==> src/rtl/mem_seq_controller.sv <==
// mem_seq_controller: strobe sequencer for two memories. It loads DEPTH_A words into A,
// waits GAP pipeline cycles, then writes NUM_B results into B as WEB/IncB pairs.
// A start/busy/done handshake, a hold (stall) input and a run-relative cycle counter
// sit around that sequence.
// Optional feature: define MEM_SEQ_AUTO_RESTART_EN so that DONE goes straight back to
// LOAD. After the first start the block then runs continuously.
module mem_seq_controller #(
  parameter int unsigned DEPTH_A = 8,
  parameter int unsigned GAP     = 2,
  parameter int unsigned NUM_B   = 4,
  parameter int unsigned CNT_W   = 5
) (
  input  logic             clock,
  input  logic             Reset,
  input  logic             start,
  input  logic             hold,
  output logic             WEA,
  output logic             IncA,
  output logic             WEB,
  output logic             IncB,
  output logic [CNT_W-1:0] counter,
  output logic             busy,
  output logic             done
);

  localparam int unsigned PROC_LEN  = 2 * NUM_B;
  localparam int unsigned PH_MAX_AG = (DEPTH_A > GAP) ? DEPTH_A : GAP;
  localparam int unsigned PH_MAX    = (PH_MAX_AG > PROC_LEN) ? PH_MAX_AG : PROC_LEN;
  localparam int unsigned PH_W      = (PH_MAX > 1) ? $clog2(PH_MAX) : 1;

  typedef enum logic [2:0] {
    S_IDLE = 3'd0,
    S_LOAD = 3'd1,
    S_GAP  = 3'd2,
    S_PROC = 3'd3,
    S_DONE = 3'd4
  } state_t;

  state_t            r_state;
  logic [PH_W-1:0]   r_phase;
  logic [CNT_W-1:0]  r_counter;
  logic              r_wea;
  logic              r_inca;
  logic              r_web;
  logic              r_incb;
  logic              r_busy;
  logic              r_done;

  state_t            w_state_nxt;
  logic [PH_W-1:0]   w_phase_nxt;
  logic [CNT_W-1:0]  w_counter_nxt;
  logic [3:0]        w_strobe_nxt;
  logic              w_busy_nxt;

  // Strobe pattern {WEA, IncA, WEB, IncB} for a given state and phase parity.
  function automatic logic [3:0] f_strobes(input state_t s, input logic odd);
    logic [3:0] v;
    v = 4'b0000;
    case (s)
      S_LOAD:  v = 4'b1100;
      S_GAP:   v = 4'b0100;
      S_PROC:  v = odd ? 4'b0001 : 4'b0110;
      default: v = 4'b0000;
    endcase
    return v;
  endfunction

  // Sequencer next-state: phase counts within the state, and everything freezes under hold.
  always_comb begin
    w_state_nxt   = r_state;
    w_phase_nxt   = r_phase;
    w_counter_nxt = r_counter;
    case (r_state)
      S_IDLE: begin
        w_phase_nxt   = '0;
        w_counter_nxt = '0;
        if (start) w_state_nxt = S_LOAD;
      end
      S_LOAD: begin
        if (!hold) begin
          w_counter_nxt = r_counter + CNT_W'(1);
          if (r_phase == PH_W'(DEPTH_A - 1)) begin
            w_phase_nxt = '0;
            w_state_nxt = (GAP == 0) ? S_PROC : S_GAP;
          end else begin
            w_phase_nxt = r_phase + PH_W'(1);
          end
        end
      end
      S_GAP: begin
        if (!hold) begin
          w_counter_nxt = r_counter + CNT_W'(1);
          if (r_phase == PH_W'(GAP - 1)) begin
            w_phase_nxt = '0;
            w_state_nxt = S_PROC;
          end else begin
            w_phase_nxt = r_phase + PH_W'(1);
          end
        end
      end
      S_PROC: begin
        if (!hold) begin
          // The last PROC cycle leaves the counter on its final index for DONE.
          if (r_phase == PH_W'(PROC_LEN - 1)) begin
            w_phase_nxt = '0;
            w_state_nxt = S_DONE;
          end else begin
            w_phase_nxt   = r_phase + PH_W'(1);
            w_counter_nxt = r_counter + CNT_W'(1);
          end
        end
      end
      S_DONE: begin
        if (!hold) begin
          w_phase_nxt   = '0;
          w_counter_nxt = '0;
`ifdef MEM_SEQ_AUTO_RESTART_EN
          w_state_nxt   = S_LOAD;
`else
          w_state_nxt   = S_IDLE;
`endif
        end
      end
      default: begin
        w_state_nxt   = S_IDLE;
        w_phase_nxt   = '0;
        w_counter_nxt = '0;
      end
    endcase
  end

  // Output decode of the upcoming state, so that every output comes from a flop.
  always_comb begin
    w_strobe_nxt = f_strobes(w_state_nxt, w_phase_nxt[0]);
`ifdef MEM_SEQ_AUTO_RESTART_EN
    w_busy_nxt   = (w_state_nxt != S_IDLE);
`else
    w_busy_nxt   = (w_state_nxt == S_LOAD) || (w_state_nxt == S_GAP) || (w_state_nxt == S_PROC);
`endif
  end

  // State, phase, counter and registered outputs.
  always_ff @(posedge clock or posedge Reset) begin
    if (Reset) begin
      r_state   <= S_IDLE;
      r_phase   <= '0;
      r_counter <= '0;
      r_wea     <= 1'b0;
      r_inca    <= 1'b0;
      r_web     <= 1'b0;
      r_incb    <= 1'b0;
      r_busy    <= 1'b0;
      r_done    <= 1'b0;
    end else begin
      r_state   <= w_state_nxt;
      r_phase   <= w_phase_nxt;
      r_counter <= w_counter_nxt;
      {r_wea, r_inca, r_web, r_incb} <= w_strobe_nxt;
      r_busy    <= w_busy_nxt;
      r_done    <= (w_state_nxt == S_DONE);
    end
  end

  // hold masks the strobes in the same cycle; state already freezes in the next-state logic.
  assign WEA     = r_wea  & ~hold;
  assign IncA    = r_inca & ~hold;
  assign WEB     = r_web  & ~hold;
  assign IncB    = r_incb & ~hold;
  assign counter = r_counter;
  assign busy    = r_busy;
  assign done    = r_done;

endmodule
==> config.mk <==
export PLATFORM = ihp-sg13g2
export DESIGN_NAME = mem_seq_controller
export DESIGN_NICKNAME = d
export VERILOG_FILES = /design/src/rtl/mem_seq_controller.sv
export SDC_FILE = /design/constraint.sdc
export NUM_CORES = 1
export LEC_CHECK = 0
export BUFFER_PORTS_ARGS = -buffer_cell sg13g2_buf_2
export CORE_AREA = 20 20 83 86
export CTS_CLUSTER_SIZE = 5
export DETAILED_ROUTE_END_ITERATION = 12
export DIE_AREA = 0 0 103 106
export PLACE_DENSITY = 0.63
export REMOVE_ABC_BUFFERS = 1
export SLEW_MARGIN = 15
export SYNTH_ARGS = -nofsm -noshare
export SYNTH_HDL_FRONTEND = slang
export SYNTH_SLANG_ARGS = --single-unit
==> constraint.sdc <==
create_clock -name clock -period 1.05 [get_ports clock]
set_input_delay 0.2625 -clock clock [delete_from_list [all_inputs] [get_ports clock]]
set_output_delay 0.2625 -clock clock [all_outputs]
set_load 0.01 [all_outputs]
==> summary.md, run 1 <==
| Metric | Value |
|---|---|
| Final min period | 0.981 ns |
| Post-synthesis sequential area ratio | 51.9% |
| Post-DR vias/cell | 5.75 |
| Largest net degree at the start of global routing | 9 |
| Detailed Route WL | 2510 µm |
| Tightest Pin Transition | 0.172 ns |
| Metal2 wire length | 1360 µm |
| Row count | 16 |
| Final setup TNS | 0 ns |
| Final Cycle Share | 93.4% |
| Cell variety after synth | 25 |
| Critical Path Start Type | register |
| Hold Slack | 0.313 ns |
| Power, Total | 2.16 mW |
| Max Slew Vio Count | 0 |
| Io pins | 15 |
| Worst Skew | 0.00332 ns |
| CP Data Arrival Time | 1.05 ns |
| Total gr overflow | 0 |
| CTS sink count | 16 |
| FMAX | 1.02 GHz |
| Initial DRC Count | 48 |
| Power Internal | 1.59 mW |
| Cell Area, Synth | 1510 µm² |
| Area after DPL | 1690 µm² |
| Drt wl/cell | 20.4 µm |
| Pre-CTS setup slack | 0.00566 ns |
| Largest fanout on the critical path | 5 |
| Type of the worst setup path | reg -> reg |
| Synth top area share | 51.9% |
| Clock Root Buffer | buf_2 |
| Share of cells above drive strength 1 | 24.4% |
| Final cell count without fillers | 123 |
| Initial Util | 40.0% |
| Final layout net count | 129 |
| Core footprint | 3770 µm² |
| First-pass GRT wire length | 4160 µm |
| Footprint of the multi-input gates | 666 µm² |
| Pins over their fanout limit | 0 |
| HP Class | reg -> reg |
| Reg area | 786 µm² |
| TritonCTS clock tree | built |
| Top post-synthesis cells by count | dfrbpq_1, o21ai_1, nor2b_1 |
| Syn avg cell area | 16.4 µm² |
| Outcome | complete, no violations |
| Clock transition at path regs | 0.05 ns |
| Max_cap viols | 0 |
| DRC | 0 |
| Power Density | 1230 nW/µm² |
| Most common flop cell mapped by yosys | dfrbpq_1 |
| Most numerous cell in the Yosys netlist | dfrbpq_1 |
| Clock Latency Late Sink | 0.18 ns |
| Port Buffers | 14 |
| Die width | 103 µm |
| Syn Inst Count | 92 |
| Ant diodes | 0 |
| Post-synth top area cell | dfrbpq_1 |
| Layout area overhead | 16.8% |
| Post-CTS Hold Buffers | 0 |
| DR WL Metal4 | 113 µm |
| Die area | 10900 µm² |
| Ys Warns | 1 |
| H-tree depth | 2 |
| P_sw | 572 µW |
| Gr usage total | 3.56% |
| Synth top area cells | dfrbpq_1, o21ai_1, nor2b_1 |
| Initial antenna violation count | 0 |
| Design Area, Final | 1760 µm² |
| Clk buf depth | 2 |
| Max VDD drop | 7.34 mV |
| Layout fillers | 230 |
| Cells after DPL | 116 |
| Slack of the worst reg-to-reg path | 0.07 ns |
| Routed vias | 707 |
| Relative slew slack | 93.2% |
| DP Wirelength | 2000 µm |
| Switching part of the total | 26.5% |
| Vias in the first global route | 713 |
| Placer Congestion | 0.467 |
| CTS buffer count | 5 |
| DRT Pass-1 Iters | 4 |
| Final setup violation count | 0 |
| Die height | 106 µm |
| Required time of the critical path | 1.12 ns |
| Static leakage | 133 nW |
| Combinational power share | 31.3% |
| Clock Power Share | 10.2% |
| Yosys reg bits | 16 |
| Reg power frac | 58.5% |
| Final core occ | 46.7% |
| Number of antenna-violating nets in the routed design | 0 |
| Metal3 Wirelength | 1040 µm |
| Final WS setup | 0.0692 ns |
| Tapcell Cnt | 0 |
| Crit. End Element | register |
| Final Hold Viols | 0 |
-- cell type report --
cell class | instances | area share [%]
Clock buffer | 5 | 2.57
Inverter | 5 | 1.54
Multi-Input combinational cell | 68 | 37.8
Sequential cell | 16 | 44.5
Timing Repair Buffer | 29 | 13.6
-- what timing repair did --
| action | CTS | global route |
|---|---|---|
| setup buffers | 0 | 2 |
| setup endpoints to repair | 0 | 5 |
| gates resized for setup | 0 | 4 |
| endpoints found under the hold margin | 0 | 0 |
-- logic make-up (layout without fill, tap and decap cells) --
logic type	Yosys count	count (layout)	share of synthesized area [%]
multiplexers	2	2	2.52
AO/OA/AOI/OAI	21	21	13.3
AND/OR/NAND/NOR	44	44	26.3
flip-flops	16	16	51.9
XOR/XNOR	1	1	0.962
buffers and inverters	8	39	4.93
-- cells in the final DEF, fill, tap and decap left out, drive strengths merged --
master	instances
o21ai	12
nand2	5
nand3b	1
or2	3
buf	34
nor3	4
or3	1
inv	5
nand3	5
nand2b	2
and3	1
nor2	8
xnor2	1
mux2	2
dfrbpq	16
a21oi	6
a21o	3
and2	5
nand4	1
nor2b	8
-- power by group through the flow --
stage               clock network [mW]  registers [mW]  logic [mW]
global route                     0.249            1.29       0.764
detailed placement                   0            1.27       0.658
CTS                              0.228            1.26       0.661
finish                           0.221            1.26       0.677
global placement                     0            1.27       0.656
floorplan                            0            1.27       0.428
-- layer usage --
metal | vias to the layer above | global-route usage [%] | part of all wire [%]
Metal1 | 386 | - | -
Metal2 | 301 | 9.29 | 54
Metal3 | 20 | 5.53 | 42
Metal4 | 0 | 0 | 4.5
Metal5 | - | 0 | 0
-- final timing paths --
kind,startpoint,to,depth (start not counted)
min reg2reg,counter[4]$_DFFE_PP0P_,counter[4]$_DFFE_PP0P_,2
max reg2reg,r_phase[0]$_DFF_PP0_,r_wea$_DFF_PP0_,7
max,r_phase[0]$_DFF_PP0_,r_wea$_DFF_PP0_,7
max in group asynchronous,Reset,counter[1]$_DFFE_PP0P_,3
min in group asynchronous,Reset,r_phase[0]$_DFF_PP0_,2
min,counter[4]$_DFFE_PP0P_,counter[4]$_DFFE_PP0P_,2
-- flip-flops by register name, indices dropped and copies added, names as in the netlist --
signal / cells
r_state: 3
r_incb: 1
r_phase: 3
busy: 1
r_inca: 1
counter: 5
r_wea: 1
r_web: 1
-- critical path, cell delays in order (launching register included) --
cell,delay [ns]
dfrbpq_1,0.25
nor2b_1,0.16
nand4_1,0.12
nand3_1,0.09
buf_1,0.10
buf_1,0.07
inv_1,0.03
nor2_1,0.05
No activity file was read; power rests on OpenSTA's default activity.
==> inputs of run 2 (changes only) <==
- CELL_PAD_IN_SITES_DETAIL_PLACEMENT: unset -> 1
- CELL_PAD_IN_SITES_GLOBAL_PLACEMENT: unset -> 1
- CORE_AREA: 20 20 83 86 -> 18 18 81 84
- DIE_AREA: 0 0 103 106 -> 0 0 99 102
- PLACE_DENSITY: 0.63 -> 0.76
==> run 2 against run 1 <==
Final area down 0.93%. Core utilization decreased by 3.2 points. Critical path depth decreased by 1. Maximum frequency rose by 1.3%. Register-to-register slack barely moved. Combinational power grew 0.7%. Clock skew up 0.0038 ns. Worst hold slack better by 0.0019 ns. Wire length increased by 12%. Largest power group unchanged.
==> summary.md, run 2 (synthesized netlist as in run 1, its figures left out) <==
| Metric | Value |
|---|---|
| Outcome | complete, no violations |
| Final setup TNS | 0 ns |
| CP Data Arrival Time | 1.02 ns |
| Max VDD drop | 5.42 mV |
| H-tree depth | 2 |
| Type of the worst setup path | reg -> reg |
| Max Slew Vio Count | 0 |
| Metal2 wire length | 1540 µm |
| Row count | 17 |
| Power Density | 1250 nW/µm² |
| Design Area, Final | 1750 µm² |
| Final setup violation count | 0 |
| Final Hold Viols | 0 |
| CTS sink count | 16 |
| Number of antenna-violating nets in the routed design | 0 |
| Static leakage | 137 nW |
| Die width | 99 µm |
| CTS buffer count | 5 |
| Routed vias | 705 |
| Largest fanout on the critical path | 5 |
| Layout area overhead | 15.7% |
| Final Cycle Share | 92.2% |
| Detailed Route WL | 2810 µm |
| Tapcell Cnt | 0 |
| Tightest Pin Transition | 0.231 ns |
| Initial Util | 37.6% |
| Required time of the critical path | 1.10 ns |
| Buf/Inv on CP | 1 |
| Die area | 10100 µm² |
| Post-CTS Hold Buffers | 0 |
| Metal3 Wirelength | 1250 µm |
| Area after DPL | 1680 µm² |
| CP max-delay cell | dfrbpq_2 |
| Largest net degree at the start of global routing | 9 |
| TritonCTS clock tree | built |
| First-pass GRT wire length | 4690 µm |
| Final core occ | 43.6% |
| Crit. End Element | register |
| Share of cells above drive strength 1 | 24.8% |
| Final layout net count | 127 |
| DRT Pass-1 Iters | 4 |
| Gr usage total | 4.30% |
| DRC | 0 |
| DP Wirelength | 2210 µm |
| Relative slew slack | 90.8% |
| Post-DR vias/cell | 5.83 |
| Clk buf depth | 2 |
| Drt wl/cell | 23.2 µm |
| Clock Root Buffer | buf_2 |
| Critical Path Start Type | register |
| DR WL Metal4 | 20 µm |
| Commonest non-fill, non-tap cell in the layout | buf_2 |
| Final cell count without fillers | 121 |
| Critical Path Most Common Cell | o21ai_1 |
| Most frequent cells in the layout | buf_2, dfrbpq_1, buf_1 |
| Total gr overflow | 0 |
| Core footprint | 4010 µm² |
| Cells after DPL | 115 |
| Initial DRC Count | 34 |
| Pre-CTS setup slack | -0.0483 ns |
| Critical-path cell list | nor2_2 -> xnor2_1 -> and2_2 -> buf_1 -> o21ai_1 -> o21ai_1 |
| Cell class contributing the biggest share of worst-path delay | simple AND/OR/NAND/NOR gates |
| Clock transition at path regs | 0.05 ns |
| Placer Congestion | 0.465 |
| Worst Skew | 0.00712 ns |
| Max_cap viols | 0 |
| Pins over their fanout limit | 0 |
| FMAX | 1.03 GHz |
| Max layer used | Metal4 |
| Initial antenna violation count | 0 |
| Port Buffers | 14 |
| Largest register FFs | 5 |
| Final WS setup | 0.0816 ns |
| Critical Path Max Stage Delay | 0.21 ns |
| RSZ-0062 raised after global routing | no |
| Clock Latency Late Sink | 0.19 ns |
| Io pins | 15 |
| HP Class | reg -> reg |
| Die height | 102 µm |
| Vias in the first global route | 753 |
| Ant diodes | 0 |
| Final min period | 0.968 ns |
==> run 2: worst paths after layout <==
path / from / endpoint / slack, ns / cells past startpoint
setup / recovery: r_state[0]$_DFF_PP0_ / counter[3]$_DFFE_PP0P_ / 0.08 / 6
hold / removal: counter[4]$_DFFE_PP0P_ / counter[4]$_DFFE_PP0P_ / 0.32 / 2
setup reg to reg: r_state[0]$_DFF_PP0_ / counter[3]$_DFFE_PP0P_ / 0.08 / 6
hold reg to reg: counter[4]$_DFFE_PP0P_ / counter[4]$_DFFE_PP0P_ / 0.32 / 2
max in group asynchronous: Reset / r_phase[0]$_DFF_PP0_ / 0.49 / 3
min in group asynchronous: Reset / r_state[2]$_DFF_PP0_ / 0.53 / 3
==> run 2: routing by layer <==
| metal | track usage, % | vias up |
|---|---|---|
| Metal5 | 0 | - |
| Metal3 | 6.69 | 4 |
| Metal4 | 0 | 0 |
| Metal2 | 10.9 | 320 |
| Metal1 | - | 381 |
==> run 2: final cells by class <==
cell class / count / area, µm²
clock buffer: 5 / 45.4
sequential: 16 / 789
timing repair buffer: 27 / 221
fill: 298 / 2260
inverter: 5 / 27.2
multi-input combinational: 68 / 664
==> run 2: tightest hold or removal path, delay by kind of cell (launching register included) <==
kind / cells / cell delay (ns)
AO/OA/AOI/OAI: 2 / 0.09
flip-flops: 1 / 0.19
==> run 2: per-stage QoR <==
stage               hold WS, ns  power, mW
global placement          0.296       1.93
CTS                       0.316       2.18
finish                    0.315       2.18
global route              0.326       2.33
floorplan                 0.289       1.70
detailed placement        0.304       1.95
==> run 2: power by group <==
group	total [mW]	internal (mW)	switching, mW
sequential	1.27	1.15	0.123
combinational	0.682	0.345	0.337
clock	0.227	0.0941	0.132
total	2.18	1.59	0.592
==> run 2: timing repair <==
action	4_1_cts	5_1_grt
endpoints found under the setup margin	0	8
resized for setup	0	6
setup buffers	0	1
==> inputs of run 3 (changes only) <==
- CTS_BUF_LIST: unset -> sg13g2_buf_16
==> run 3 against run 2 <==
Worst setup slack worse by 0.015 ns. Clock skew down 0.0057 ns. Clock power rose to 4.0 times the previous value. Highest routed layer unchanged. Via count increased by 1.4%. Non-clock buffer count is the same. Die area stayed put. Wire length up 4.1%. Critical path depth unchanged. Sequential cell count is the same. Largest cell class unchanged.
==> summary.md, run 3 (synthesized netlist as in run 1, its figures left out) <==
| Metric | Value |
|---|---|
| Routed vias | 715 |
| Pre-CTS setup slack | -0.0483 ns |
| Placer Congestion | 0.465 |
| Final setup TNS | 0 ns |
| Static leakage | 132 nW |
| Final setup violation count | 0 |
| Initial DRC Count | 45 |
| Post-CTS Hold Buffers | 0 |
| CP Data Arrival Time | 0.98 ns |
| Ant diodes | 0 |
| Power Density | 1490 nW/µm² |
| Footprint of the multi-input gates | 664 µm² |
| Tapcell Cnt | 0 |
| Total gr overflow | 0 |
| FMAX | 1.02 GHz |
| Largest fanout on the critical path | 5 |
| Clock transition at path regs | 0.02 ns |
| Clock Latency Late Sink | 0.13 ns |
| CTS sink count | 16 |
| Layout fillers | 283 |
| Max Slew Vio Count | 0 |
| Final layout net count | 127 |
| Type of the worst setup path | reg -> reg |
| Die height | 102 µm |
| Port Buffers | 14 |
| Reg2Reg Launch Point | r_state[0]$_DFF_PP0_ |
| Cell count of the worst hold path | 2 |
| Row count | 17 |
| HP Class | reg -> reg |
| Io pins | 15 |
| Final Hold Viols | 0 |
| Largest register FFs | 5 |
| Hold endpoint | counter[4]$_DFFE_PP0P_ |
| TritonCTS clock tree | built |
| Critical Path Start Type | register |
| Post-DR vias/cell | 5.91 |
| Worst r2r path cells | 6 |
| DRC | 0 |
| DP Wirelength | 2210 µm |
| Vias in the first global route | 770 |
| Worst Skew | 0.00144 ns |
| Final min period | 0.984 ns |
| CTS buffer count | 5 |
| Share of cells above drive strength 1 | 24.0% |
| Slack of the worst reg-to-reg path | 0.07 ns |
| Die width | 99 µm |
| Number of antenna-violating nets in the routed design | 0 |
| Clock Root Buffer | buf_16 |
| Initial Util | 37.6% |
| H-tree depth | 2 |
| Pins over their fanout limit | 0 |
| Detailed Route WL | 2930 µm |
| Clk buf depth | 2 |
| Final Cycle Share | 93.7% |
| RSZ-0062 raised after global routing | no |
| Final WS setup | 0.0662 ns |
| First-pass GRT wire length | 4820 µm |
| Capturing point of the worst reg2reg path | counter[3]$_DFFE_PP0P_ |
| Most frequent cells in the layout | dfrbpq_1, buf_2, o21ai_1, buf_1, nor2b_1 |
| Die area | 10100 µm² |
| Hold_sp | counter[4]$_DFFE_PP0P_ |
| Gr usage total | 4.45% |
| Max_cap viols | 0 |
| Largest net degree at the start of global routing | 9 |
| Outcome | complete, no violations |
| Reg area | 786 µm² |
| Tightest Pin Transition | 0.234 ns |
| DRT Pass-1 Iters | 4 |
| Initial antenna violation count | 0 |
| Crit. End Element | register |
| Layout area overhead | 27.6% |
| Drt wl/cell | 24.2 µm |
| Required time of the critical path | 1.05 ns |
| Max VDD drop | 9.49 mV |
| Relative slew slack | 90.7% |
| Core footprint | 4010 µm² |
==> run 3: power breakdown <==
part | total, mW | switching [mW] | internal, mW
clock | 0.909 | 0.218 | 0.691
sequential | 1.28 | 0.124 | 1.15
combinational | 0.688 | 0.341 | 0.347
==> run 3: cell type report <==
cell class,instances,area share [%]
inverter,5,1.41
multi-input combinational,68,34.5
sequential,16,40.8
timing repair buffer,27,11.6
clock buffer,5,11.8
==> run 3: worst max path at each step <==
stage,startpoint,to,slack (ns),depth (start not counted)
CTS,r_state[0]$_DFF_PP0_,counter[3]$_DFFE_PP0P_,0.03,6
floorplan,hold,r_incb$_DFF_PP0_,0.12,5
detailed placement,hold,counter[3]$_DFFE_PP0P_,-0.05,6
finish,r_state[0]$_DFF_PP0_,counter[3]$_DFFE_PP0P_,0.07,6
global placement,hold,counter[4]$_DFFE_PP0P_,-0.01,6
global route,r_state[0]$_DFF_PP0_,r_phase[2]$_DFFE_PP0P_,0.006,6
==> run 3: stage by stage <==
step	power, mW	area [µm²]	util [%]	instances	hold slack (ns)
CTS	2.88	1900	47.5	120	0.312
global placement	1.93	1680	41.8	115	0.296
finish	2.87	1930	48.1	121	0.308
global route	3.03	1930	48.1	121	0.331
detailed placement	1.95	1680	41.8	115	0.304
floorplan	1.70	1460	-	89	0.289
==> run 3: per-layer routing <==
metal / vias up / routed length (µm) / GRT usage [%]
Metal1: 383 / - / -
Metal2: 328 / 1630 / 11.1
Metal3: 4 / 1260 / 7.06
Metal4: 0 / 35 / 0
Metal5: - / 0 / 0
==> run 3: critical path, cell delays in order (launching register included) <==
cell and delay (ns):
dfrbpq_1 0.21, nor2_2 0.12, xnor2_1 0.12, and2_2 0.15, buf_1 0.11, o21ai_1 0.09
o21ai_1 0.05
==> run 3: timing repair <==
item,CTS,global route
setup endpoints to repair,0,5
setup buffers,0,1
gates resized for setup,0,5
